$ cat src/rtl/btn_debounce.sv
// Push-button conditioner: 2-flop synchroniser, debounce FSM and long-press detector.
// Emits a debounced level plus one-cycle press, release and long-press strobes.
module btn_debounce #(
  parameter int DEBOUNCE_CYCLES = 1_000_000,
  parameter int LONG_CYCLES     = 100_000_000
) (
  input  logic clk,
  input  logic reset,
  input  logic btn_n,
  output logic btn_level,
  output logic press_pulse,
  output logic release_pulse,
  output logic long_pulse
);

  localparam int DW = $clog2(DEBOUNCE_CYCLES);
  localparam int LW = $clog2(LONG_CYCLES);
  localparam logic [DW-1:0] DEB_LAST  = DW'(DEBOUNCE_CYCLES - 1);
  localparam logic [DW-1:0] DEB_ONE   = DW'(1);
  localparam logic [LW-1:0] LONG_LAST = LW'(LONG_CYCLES - 1);
  localparam logic [LW-1:0] LONG_ONE  = LW'(1);

  typedef enum logic [1:0] {
    RELEASED,
    PRESS_CHK,
    HELD,
    RELEASE_CHK
  } state_t;

  state_t          state_reg;
  logic [1:0]      sync_reg;
  logic [DW-1:0]   deb_cnt_reg;
  logic [LW-1:0]   hold_cnt_reg;
  logic            long_done_reg;
  logic            pressed;

  // Synchroniser flops reset to the released (high) level.
  always_ff @(posedge clk) begin
    if (reset) sync_reg <= 2'b11;
    else       sync_reg <= {sync_reg[0], btn_n};
  end

  assign pressed = ~sync_reg[1];

  always_ff @(posedge clk) begin
    if (reset) begin
      state_reg     <= RELEASED;
      deb_cnt_reg   <= '0;
      hold_cnt_reg  <= '0;
      long_done_reg <= 1'b0;
      btn_level     <= 1'b0;
      press_pulse   <= 1'b0;
      release_pulse <= 1'b0;
      long_pulse    <= 1'b0;
    end else begin
      press_pulse   <= 1'b0;
      release_pulse <= 1'b0;
      long_pulse    <= 1'b0;
      case (state_reg)
        RELEASED: begin
          if (pressed) begin
            state_reg   <= PRESS_CHK;
            deb_cnt_reg <= '0;
          end
        end
        PRESS_CHK: begin
          if (!pressed) begin
            state_reg   <= RELEASED;
            deb_cnt_reg <= '0;
          end else if (deb_cnt_reg == DEB_LAST) begin
            state_reg     <= HELD;
            deb_cnt_reg   <= '0;
            btn_level     <= 1'b1;
            press_pulse   <= 1'b1;
            hold_cnt_reg  <= '0;
            long_done_reg <= 1'b0;
          end else begin
            deb_cnt_reg <= deb_cnt_reg + DEB_ONE;
          end
        end
        HELD: begin
          if (pressed) begin
            // Hold counter saturates at its last value so the strobe fires only once.
            if (hold_cnt_reg == LONG_LAST) begin
              if (!long_done_reg) begin
                long_pulse    <= 1'b1;
                long_done_reg <= 1'b1;
              end
            end else begin
              hold_cnt_reg <= hold_cnt_reg + LONG_ONE;
            end
          end else begin
            state_reg   <= RELEASE_CHK;
            deb_cnt_reg <= '0;
          end
        end
        RELEASE_CHK: begin
          if (pressed) begin
            state_reg <= HELD;
          end else if (deb_cnt_reg == DEB_LAST) begin
            state_reg     <= RELEASED;
            deb_cnt_reg   <= '0;
            btn_level     <= 1'b0;
            release_pulse <= 1'b1;
          end else begin
            deb_cnt_reg <= deb_cnt_reg + DEB_ONE;
          end
        end
        default: state_reg <= RELEASED;
      endcase
    end
  end

endmodule

$ cat config.mk
export PLATFORM = asap7
export DESIGN_NAME = btn_debounce
export DESIGN_NICKNAME = d
export VERILOG_FILES = /design/src/rtl/btn_debounce.sv
export SDC_FILE = /design/constraint.sdc
export NUM_CORES = 1
export LEC_CHECK = 0
export BUFFER_PORTS_ARGS = -buffer_cell BUFx4_ASAP7_75t_R
export CAP_MARGIN = 10
export CORE_ASPECT_RATIO = 1.4
export CORE_MARGIN = 1
export CORE_UTILIZATION = 62
export CORNER = BC
export DETAILED_ROUTE_END_ITERATION = 8
export GPL_TIMING_DRIVEN = 1
export PLACE_DENSITY = 0.85
export SETUP_SLACK_MARGIN = 10.0
export SLEW_MARGIN = 40
export SYNTH_ARGS = -nofsm -noshare
export SYNTH_HDL_FRONTEND = slang
export SYNTH_SLANG_ARGS = --single-unit
$ cat constraint.sdc
# times in ps, capacitances in fF
create_clock -name clk -period 280 [get_ports clk]
set_input_delay 28 -clock clk [delete_from_list [all_inputs] [get_ports clk]]
set_output_delay 28 -clock clk [all_outputs]
set_load 0.5 [all_outputs]
**Word level (Yosys, flattened, before mapping)**

Cells that the tools add are included.

- Multiplexer cells: 29
- Equal/unequal tests: 16
- Add/sub/neg operators: 2
- $lt $le $gt $ge: 0
- Shift-type cells: 0
- Div/mod/pow operators: 0
- Bitwise gates (word level): 5
- Reductions and logical operators: 11
- $mul: 0

Operators with widths:

| cell | number |
|---|---|
| 27-bit 2-to-1 mux | 4 |
| 20-bit 2-to-1 mux | 5 |
| 20-bit one-hot mux with 4 select lines | 1 |
| 27-bit one-hot mux with 2 select lines | 1 |
| 27-bit by 1-bit adder with 27-bit output, second input constant | 1 |
| 27-bit == test, second input constant | 1 |
| 20-bit by 1-bit adder with 20-bit output, second input constant | 1 |
| 20-bit == test, second input constant | 1 |
| 2-bit != test, second input constant | 9 |
| 5-bit AND reduction | 3 |
| 2-bit 2-to-1 mux | 6 |
| 1-bit 2-to-1 mux | 9 |
| 2-bit one-hot mux with 4 select lines | 1 |
| 3-bit != test, second input constant | 2 |
| 3-bit OR reduction | 2 |
| 1-bit inverter | 5 |
| 2-bit == test, second input constant | 2 |
| 1-bit one-hot mux with 2 select lines | 2 |
| 4-bit AND reduction | 1 |
| 2-bit nonzero test | 2 |
| 4-bit OR reduction | 1 |
| 3-bit AND reduction | 1 |
| 2-bit by 1-bit == test with 1-bit output, second input constant | 1 |
| 2-bit zero test | 1 |

- Bits in latches: 0
- ROM bits: 0
- Logic and storage cells: 72
- Memories kept: 0
- RAM bits: 0
- Bits in registers: 56
- Output and inout port bits: 4
- Bits of input ports: 3

**Depth between registers and ports, before layout**

Gate-level depths: netlist of run 1.

- Depth after elaboration: 4
- Mapped depth: 8
- Gate-level depth less buffers: 6

**Worst setup path after synthesis of run 1**

Ideal clock, no wire load.

- Path kind: register to register
- Start point: register hold_cnt_reg[0]
- End point: register long_pulse
- Cell stages (with the launch flop): 8
- Buffers on the path: 1
- Setup slack: 13.8 ps
- Data arrival time: 250.8 ps
- Clock period less this slack: 266.2 ps
- Required time: 264.6 ps
- Library setup time: 15.4 ps
- Cell sequence: DFFHQNx1 > OR5x2 > OR4x2 > OR5x1 > OR4x2 > BUFx6f > INVx3 > AND4x2

- Cells in the longest elaborated chain, start to end: 3

RTL lines:

| what | RTL line | text |
|---|---|---|
| start: declaration | 33 | `logic [LW-1:0] hold_cnt_reg;` |
| start signal: assignment | 90 | `hold_cnt_reg <= hold_cnt_reg + LONG_ONE;` |
| 27-bit == test | 84 | `if (hold_cnt_reg == LONG_LAST) begin` |
| 1-bit inverter (no line) | n/a |  |
| 4-bit OR reduction (no line) | n/a |  |
| end signal: assignment | 54 | `long_pulse <= 1'b0;` |
| end signal: assignment | 58 | `long_pulse <= 1'b0;` |
| end signal: assignment | 86 | `long_pulse <= 1'b1;` |
| end: declaration | 13 | `output logic long_pulse` |

Every way passes these cells.
A chain may end at the register's enable or synchronous reset.

**Worst setup path in the final report of run 1**

- Start point: register hold_cnt_reg[4]
- End point: register hold_cnt_reg[4]

- Cells in the longest elaborated chain, start to end: 4
- Elaborated cells between the ends (all ways): 7
- Those cells by class: 1 x add/sub; 2 x eq/ne; 3 x mux; 1 x reduce/logical

RTL lines:

| what | RTL line | text |
|---|---|---|
| 27-bit by 1-bit adder with 27-bit output | 90 |  |
| 27-bit 2-to-1 mux | 84 |  |
| 27-bit 2-to-1 mux | 82 | `if (pressed) begin` |
| 27-bit one-hot mux with 2 select lines | 59 | `case (state_reg)` |

Parallel ways exist; a longest one is shown, timed or not. The select of a mux whose other input is x is not followed.

==> reports/qor.csv, run 1 <==
metric,value,unit
drt-initial-drc-count,55,
layout-drive-gt1-share,0.265,
slowest_stage,DFFHQNx1,
core,72.3,um2
status,finished clean,
drcViolationCount,0,
gr-total-overflow,0,
fin_ws,15.2,ps
fmax,3780,MHz
whs_path_depth,3,
start_kind,flip-flop,
worst_pin_slew,74.7,ps
finalWirelength,822,um
finalSetupViolations,0,
final.min_clock_period,265,ps
hold_viol,0,
yosysTopAreaCell,DFFHQNx1,
clkSlewWorstSetupHoldPaths,38,ps
dp_hpwl,600,um
dr.pass1.iters,4,
clk_latency,44,ps
grt_pass1_vias,3173,
die_x,9.26,um
h-tree-depth,2,
yosysUniqueCellTypes,34,
power_leakage,31.4,nW
crit_type,flip-flop to flip-flop,
synthCells,374,
synth_warnings,1,
dp_cells,455,
avgViaCountPerCell,7.29,
grt_pass1_wl,1.35,mm
peakVddDrop,3.41,mV
final_max_slew_viol_count,0,
cts_tree,done,
grt.total_usage,0.0892,
dpl_worst_slack,18.5,ps
largest_reg_flops,27,
cellPowerDensity,9200,mW/mm2
syn2layout_area_growth,8.09,%
grt_max_degree,33,
place_congestion,0.577,
finalClockSkew,5.26,ps
hold_class,input port to flip-flop,
insertedDiodeCount,0,
clock_path_buffers,2,
post_cts_resize_count,0,
maxCapViolations,0,
worstPathRequired,317,ps
rsz0062_at_grt,no,
ant_nets,0,
ys_ff_latch,56,
rr_worst_depth,8,
synth_ff_type,DFFHQNx1,
io_pins,7,
ys_top_cells_by_area,"DFFHQNx1 36%, OR3x1 8.6%, OR4x1 5.1%, AND3x1 4.6%, NAND2x1 4.4%",
vias,3375,
io_buffers,6,
max_stage_delay,46,ps
fin_tns_setup,0,ps
crit_path_cell_trace,OR5x2 > OR4x2 > BUFx3 > OR5x1 > NAND2x1 > BUFx3 > OA21x2 > AO221x1,
initial_core_util,0.634,
die-area,113,um2
syn-num-nets,377,
holdWs,12.3,ps
syn_area_per_cell,0.122,um2
end_kind,flip-flop,
cts_num_sinks,56,
ys_seq_area_frac,0.357,
fin_util,0.685,
worstPathArrival,302,ps
numCtsBuffers,5,
path_max_fanout,17,
root_buffer,BUFx2,
async_flop_share,0,
synth_area,45.8,um2
stdcell_count,463,
dieHeight,12.2,um
nFillCells,371,
fin_crit_sh,0.946,
crit_top_cell,BUFx3,
placementRows,37,
nNetsFinal,392,
netlist.area_leader.share,0.357,
wl_per_cell,1.78,um
slew-limit-headroom,0.766,
[worst paths after layout]
check	start	end	slack, ps
max reg2reg	hold_cnt_reg[4]	hold_cnt_reg[4]	15
min reg2reg	sync_reg[0]	sync_reg[1]	30
max	hold_cnt_reg[4]	hold_cnt_reg[4]	15
min	btn_n	sync_reg[0]	12
[what timing repair did]
| item | CTS | global route |
|---|---|---|
| hold buffers | 0 | 1 |
| setup buffers | 0 | 0 |
| endpoints found under the hold margin | 0 | 1 |
[final cells by class]
class | instances | area [um2] | share of cell area
sequential | 56 | 16.3 | 0.330
clock inverter | 1 | 0.102 | 0.00206
clock buffer | 6 | 0.481 | 0.00972
timing repair buffer | 27 | 2.49 | 0.0504
tap | 74 | 2.16 | 0.0436
multi-input combinational | 256 | 26.0 | 0.526
inverter | 43 | 1.91 | 0.0386
[per-layer routing]
metal	vias to the layer above	global-route usage	wire (um)
M1	1362	-	-
M2	1853	0.170	290
M3	148	0.225	483
M4	12	0.0140	39
M5	0	0.0145	9
M6	0	0	0
M7	-	0	0
[worst max-delay path, delay by kind of cell, from the launching register on]
family | cells | cell delay, ps
buffers and inverters | 2 | 45
AO/OA/AOI/OAI | 2 | 44
flip-flops | 1 | 46
AND/OR/NAND/NOR | 4 | 120
[power breakdown]
part           total, mW  switching, mW  internal [mW]
Clock              0.135         0.0984         0.0367
Combinational     0.0181         0.0123        0.00576
Sequential         0.302        0.00132          0.301
Total              0.456          0.112          0.344
[cell usage after synthesis, types with 3 or more instances]
cell type	instances
OA211x2	7
NOR2x1	23
OR4x1	23
BUFx2	17
DFFHQNx1	56
AOI221x1	5
AO32x1	3
OR3x1	45
OR2x2	11
INVx1	42
AND4x2	11
AND3x1	24
AO221x1	3
XOR2x2	3
OA21x2	4
AO21x1	7
OAI21x1	9
AND4x1	3
OR5x1	10
AO21x2	8
NOR3x1	4
AND2x2	16
NAND2x1	23
[metrics by stage]
step / total power, mW / area [um2]
2_1_floorplan: 0.330 / 45.8
3_3_place_gp: 0.332 / 48.8
3_5_place_dp: 0.332 / 48.8
4_1_cts: 0.454 / 49.4
5_1_grt: 0.464 / 49.5
6_report: 0.456 / 49.5
[logic make-up (layout without fill, tap and decap cells)]
group                     Yosys count  after routing  synth area share
xor gates and xnor gates            5              5            0.0175
DFF                                56             56             0.357
AOI/OAI and AO/OA                  50             50             0.132
and+or+nand+nor                   201            201             0.419
buffers and inverters              62             77            0.0751
[cells in the final DEF, fill, tap and decap left out, drive strengths merged]
cell type  Yosys  layout
DFFHQN        56      56
OR3           47      47
INV           43      44
BUF           19      33
OR4           25      25
AND3          24      24
NOR2          24      24
NAND2         23      23
AND2          16      16
AO21          15      15
AND4          14      14
OR2           11      11
OR5           11      11
OAI21          9       9
OA211          7       7
AOI221         5       5
OA21           4       4
NOR3           4       4
XOR2           3       3
AO221          3       3
AO32           3       3
AND5           2       2
AOI22          2       2
XNOR2          2       2
AO22           1       1
AOI21          1       1
No activity file was read; power rests on OpenSTA's default activity.
==> run 2, diff against run 1 <==
- CORE_ASPECT_RATIO: 1.4 -> 1.75
- CORE_UTILIZATION: 62 -> 56
- PLACE_DENSITY: 0.85 -> 0.82
- clock period: 280 -> 220 ps (I/O delays scaled with it)
==> run 2 against run 1 <==
Final cell count is 18% higher. The flow now finishes with violations (setup timing). Clock-buffer cell count stayed put. Critical path depth is 1 lower.
==> reports/qor.csv, run 2 (synthesis results as in run 1) <==
metric,value,unit,change
status,finished with violations,,was finished clean
violations,setup timing,,
worstPathRequired,258,ps,was 317 ps
die_x,8.84,um,was 9.26 um
clk_latency,46,ps,was 44 ps
maxCapViolations,0,,unchanged
path_max_fanout,8,,was 17
cellPowerDensity,10800,mW/mm2,was 9200 mW/mm2
crit_top_cell,OR4x2,,was BUFx3
h-tree-depth,2,,unchanged
whs_path_depth,3,,unchanged
insertedDiodeCount,0,,unchanged
root_buffer,BUFx4,,was BUFx2
cts_num_sinks,56,,unchanged
fin_crit_sh,1.09,,was 0.946
path_depth,7,,was 8
nNetsFinal,461,,was 392
worst_pin_slew,51.9,ps,was 74.7 ps
dpl_worst_slack,-21.5,ps,was 18.5 ps
vias,3687,,was 3375
placementRows,44,,was 37
slew-limit-headroom,0.838,,was 0.766
dr.pass1.iters,4,,unchanged
ant_nets,0,,unchanged
syn2layout_area_growth,25.2,%,was 8.09%
grt_pass1_vias,3606,,was 3173
finalClockSkew,4.63,ps,was 5.26 ps
hold_viol,0,,unchanged
final_cell_mix,"71 x BUFx3, 55 x DFFHQNx1, 45 x OR3x1, 41 x INVx1, 24 x AND3x1",,"was 56 x DFFHQNx1, 45 x OR3x1, 42 x INVx1, 24 x AND3x1"
gr-total-overflow,0,,unchanged
clockPowerShare,0.326,,was 0.297
end_kind,flip-flop,,unchanged
fin_util,0.709,,was 0.685
avgViaCountPerCell,6.74,,was 7.29
grt_max_degree,18,,was 33
die-area,123,um2,was 113 um2
finalSetupViolations,29,,was 0
cts_tree,done,,unchanged
critPathTopFamily,simple AND/OR/NAND/NOR gates,,unchanged
comb_power_share,0.058,,was 0.040
worst-path-buf-inv,2,,unchanged
max_stage_delay,43,ps,was 46 ps
seqPwrFrac,0.616,,was 0.664
crit_type,flip-flop to flip-flop,,unchanged
hold_class,input port to flip-flop,,unchanged
total_power,621,uW,was 456 uW
layout-drive-gt1-share,0.390,,was 0.265
rsz0062_at_grt,yes,,was no
fin_ws,-20.9,ps,was 15.2 ps
fmax,4150,MHz,was 3780 MHz
final_common_cell,BUFx3,,was DFFHQNx1
numCtsBuffers,5,,unchanged
io_buffers,6,,unchanged
io_pins,7,,unchanged
netSwitchingFraction,0.242,,was 0.246
initial_core_util,0.567,,was 0.634
crit_path_cell_trace,OR5x2 > OR4x2 > OR5x1 > OR4x2 > BUFx6f > INVx3 > AND4x2,,was OR5x2 > OR4x2 > BUFx3 > OR5x1 > NAND2x1 > BUFx3 > OA21x2 > AO221x1
grt.total_usage,0.0986,,was 0.0892
holdWs,6.34,ps,was 12.3 ps
largest_reg_flops,27,,unchanged
core,80.8,um2,was 72.3 um2
clkSlewWorstSetupHoldPaths,24,ps,was 38 ps
p_switching,150,uW,was 112 uW
peakVddDrop,3.76,mV,was 3.41 mV
final.min_clock_period,241,ps,was 265 ps
p_int,471,uW,was 344 uW
drt-initial-drc-count,81,,was 55
grt_pass1_wl,1.56,mm,was 1.35 mm
clock_path_buffers,2,,unchanged
slowest_stage,OR5x2,,was DFFHQNx1
worstPathArrival,279,ps,was 302 ps
drcViolationCount,0,,unchanged
rr_worst_depth,7,,was 8
wl_per_cell,1.80,um,was 1.78 um
power_leakage,43.6,nW,was 31.4 nW
dieHeight,14.0,um,was 12.2 um
nFillCells,402,,was 371
final_max_slew_viol_count,0,,unchanged
place_congestion,0.560,,was 0.577
finalWirelength,987,um,was 822 um
start_kind,flip-flop,,unchanged
dp_hpwl,720,um,was 600 um
## run 2: cell types whose count changed in the layout (fill, tap and decap cells not counted), moves of 4 or more
cell | before | now
BUFx2 | 6 | 2
BUFx3 | 19 | 71
BUFx4 | 6 | 11
BUFx6f | 1 | 15
## run 2: cell type report
type	count	area, um2	area share
Multi-Input combinational cell	257	26.4	0.461
Sequential cell	56	16.3	0.285
Timing Repair Buffer	95	9.27	0.162
Tap cell	88	2.57	0.0447
Inverter	43	1.92	0.0336
Clock buffer	6	0.627	0.0109
Clock inverter	2	0.175	0.00305
## run 2: final timing paths
path                      end       startpoint  slack, ps
setup reg to reg   long_pulse  hold_cnt_reg[3]        -21
hold reg to reg   sync_reg[1]      sync_reg[0]         33
setup / recovery   long_pulse  hold_cnt_reg[3]        -21
hold / removal    sync_reg[0]            btn_n          6
## run 2: repair_timing
action | 4_1_cts | 5_1_grt
endpoints found under the setup margin | 41 | 48
hold buffers | 1 | 0
cloned | 3 | 1
gates resized for setup | 7 | 8
setup buffers | 4 | 8
pin swaps | 19 | 14
endpoints found under the hold margin | 1 | 0
## run 2: routing by layer
layer,global-route usage,wire [um]
M2,0.165,297
M7,0,0
M3,0.257,618
M5,0.0273,19
M4,0.0152,51
M6,0,0
## run 2: power groups by stage
stage                     clock [mW]  combinational [mW]  sequential, mW
final                          0.202              0.0359           0.383
after global routing           0.213              0.0373           0.383
after CTS                      0.202              0.0326           0.383
after detailed placement           0              0.0299           0.399
after global placement             0              0.0298           0.399
after floorplan                    0              0.0226           0.399
## run 2: worst reg2reg max path: stages, from the launching register on
cell and delay [ps]:
DFFHQNx1 41, OR5x2 43, OR4x2 34, OR5x1 32
OR4x2 34, BUFx6f 19, INVx3 6, AND4x2 25
## run 2: metrics by stage
step | TNS (ps) | cells | area [um2]
floorplan | -900 | 374 | 46.2
global placement | -330 | 523 | 54.5
detailed placement | -401 | 523 | 54.5
CTS | -289 | 539 | 56.4
global route | -473 | 547 | 57.3
finish | -384 | 547 | 57.3
==> run 3, diff against run 2 <==
- CORE_UTILIZATION: 56 -> 62
- PLACE_DENSITY: 0.82 -> 0.85
- clock period: 220 -> 270 ps (I/O delays scaled with it)
==> run 3 against run 2 <==
The run now ends clean. Die area shrank 7.9%. Non-clock buffer count down 68. Final cell count decreased by 14%. Routed wire length shrank 15%.
==> reports/qor.csv, run 3 (synthesis results as in run 1) <==
metric,value,unit,change
p_int,437,uW,was 471 uW
clk_latency,46,ps,about the same
final_common_cell,DFFHQNx1,,was BUFx3
worst_pin_slew,76.3,ps,was 51.9 ps
seqPwrFrac,0.568,,was 0.616
comb_power_share,0.035,,was 0.058
io_buffers,6,,unchanged
hold_class,input port to flip-flop,,unchanged
finalClockSkew,4.30,ps,was 4.63 ps
avgViaCountPerCell,7.15,,was 6.74
worstPathRequired,313,ps,was 258 ps
finalWirelength,843,um,was 987 um
reg2reg_to,hold_cnt_reg[0],,was long_pulse
slew-limit-headroom,0.761,,was 0.838
dieHeight,13.4,um,was 14.0 um
r2r-start,deb_cnt_reg[1],,was hold_cnt_reg[3]
whs_path_depth,3,,unchanged
rr_worst_depth,7,,unchanged
max_stage_delay,47,ps,was 43 ps
h-tree-depth,2,,unchanged
gr-total-overflow,0,,unchanged
power_leakage,32.4,nW,was 43.6 nW
initial_core_util,0.644,,was 0.567
r2r_slack,15,ps,was -21 ps
clock_path_buffers,2,,unchanged
path_max_fanout,32,,was 8
p_switching,114,uW,was 150 uW
nNetsFinal,392,,was 461
insertedDiodeCount,0,,unchanged
final.min_clock_period,255,ps,was 241 ps
place_area,49.2,um2,was 54.5 um2
grt_max_degree,33,,was 18
core,71.1,um2,was 80.8 um2
fin_tns_setup,0,ps,was -384 ps
hold_viol,0,,unchanged
drt-initial-drc-count,51,,was 81
cts_tree,done,,unchanged
vias,3368,,was 3687
grt_pass1_wl,1.39,mm,was 1.56 mm
layout-drive-gt1-share,0.265,,was 0.390
dr.pass1.iters,4,,unchanged
crit_path_cell_trace,OR3x1 > OR4x1 > OR4x1 > AO22x1 > BUFx6f > OR3x1 > OA211x2,,was OR5x2 > OR4x2 > OR5x1 > OR4x2 > BUFx6f > INVx3 > AND4x2
wl_per_cell,1.79,um,was 1.80 um
place_congestion,0.562,,was 0.560
placementRows,41,,was 44
dp_cells,463,,was 523
numCtsBuffers,5,,unchanged
final_max_slew_viol_count,0,,unchanged
root_buffer,BUFx4,,unchanged
grt_pass1_vias,3267,,was 3606
clockPowerShare,0.397,,was 0.326
slowest_stage,DFFHQNx1,,was OR5x2
die-area,114,um2,was 123 um2
final_cell_mix,"56 x DFFHQNx1, 45 x OR3x1, 42 x INVx1, 24 x AND3x1",,"was 71 x BUFx3, 55 x DFFHQNx1, 45 x OR3x1, 41 x INVx1, 24 x AND3x1"
maxCapViolations,0,,unchanged
post-route-cell-area,50.4,um2,was 57.3 um2
min_from,btn_n,,unchanged
io_pins,7,,unchanged
status,finished clean,,was finished with violations
drcViolationCount,0,,unchanged
syn2layout_area_growth,10.2,%,was 25.2%
post_cts_resize_count,0,,was 7
dp_hpwl,632,um,was 720 um
worstPathArrival,298,ps,was 279 ps
nFillCells,374,,was 402
grt.total_usage,0.0953,,was 0.0986
netSwitchingFraction,0.207,,was 0.242
peakVddDrop,4.03,mV,was 3.76 mV
crit_type,flip-flop to flip-flop,,unchanged
finalSetupViolations,0,,was 29
rsz0062_at_grt,no,,was yes
stdcell_count,471,,was 547
clkSlewWorstSetupHoldPaths,23,ps,was 24 ps
start_kind,flip-flop,,unchanged
die_x,8.50,um,was 8.84 um
worstHoldEndpoint,sync_reg[0],,unchanged
largest_reg_flops,27,,unchanged
cellPowerDensity,10900,mW/mm2,was 10800 mW/mm2
cts_num_sinks,56,,unchanged
end_kind,flip-flop,,unchanged
ant_nets,0,,unchanged
fin_crit_sh,0.944,,was 1.09
fmax,3920,MHz,was 4150 MHz
run 3: what timing repair did:
item / CTS / global route
hold buffers: 1 / 0
setup buffers: 0 / 0
endpoints found under the setup margin: 0 / 0
hold endpoints to repair: 1 / 0
run 3: per-layer routing:
metal / track usage / vias up / wire [um]
M2: 0.171 / 1858 / 263
M7: 0 / - / 0
M4: 0.0174 / 16 / 42
M1: - / 1362 / -
M5: 0.0255 / 0 / 15
M6: 0 / 0 / 0
M3: 0.238 / 132 / 522
run 3: per-stage QoR:
step | worst slack [ps] | total power [mW] | utilization | hold WS, ps
floorplan | 5.27 | 0.342 | - | 30.4
detailed placement | 17.8 | 0.345 | 0.692 | 30.9
global placement | 20.2 | 0.345 | 0.692 | 30.8
global route | 12.0 | 0.561 | 0.709 | 9.97
finish | 15.2 | 0.551 | 0.709 | 11.1
CTS | 20.5 | 0.553 | 0.709 | 10.8
run 3: power groups by stage:
| stage | Clock [mW] | Combinational, mW | Sequential [mW] |
|---|---|---|---|
| after global routing | 0.227 | 0.0202 | 0.313 |
| after CTS | 0.221 | 0.0195 | 0.313 |
| after global placement | 0 | 0.0188 | 0.326 |
| final | 0.218 | 0.0193 | 0.313 |
| after floorplan | 0 | 0.0169 | 0.325 |
| after detailed placement | 0 | 0.0191 | 0.326 |
run 3: critical path: cells and delay by family (launching register included):
kind | cells | cell delay, ps
buffers and inverters | 1 | 21
DFF | 1 | 47
AOI/OAI and AO/OA | 2 | 51
and+or+nand+nor | 4 | 123
run 3: area by class of cell:
class                           instances  area, um2  area share
Clock buffer                            7       1.18      0.0234
Inverter                               43       1.91      0.0379
Sequential cell                        56       16.3       0.324
Tap cell                               82       2.39      0.0474
Multi-Input combinational cell        256       26.0       0.516
Timing Repair Buffer                   27       2.61      0.0517
run 3: worst max path at each step:
| stage | start | endpoint | slack [ps] | cells after the start |
|---|---|---|---|---|
| after floorplan | hold_cnt_reg[0] | long_pulse | 5 | 7 |
| after global placement | hold_cnt_reg[0] | hold_cnt_reg[9] | 20 | 7 |
| after detailed placement | hold_cnt_reg[0] | hold_cnt_reg[23] | 18 | 7 |
| after CTS | hold_cnt_reg[0] | hold_cnt_reg[9] | 21 | 7 |
| after global routing | deb_cnt_reg[1] | hold_cnt_reg[4] | 12 | 7 |
| final | deb_cnt_reg[1] | hold_cnt_reg[0] | 15 | 7 |
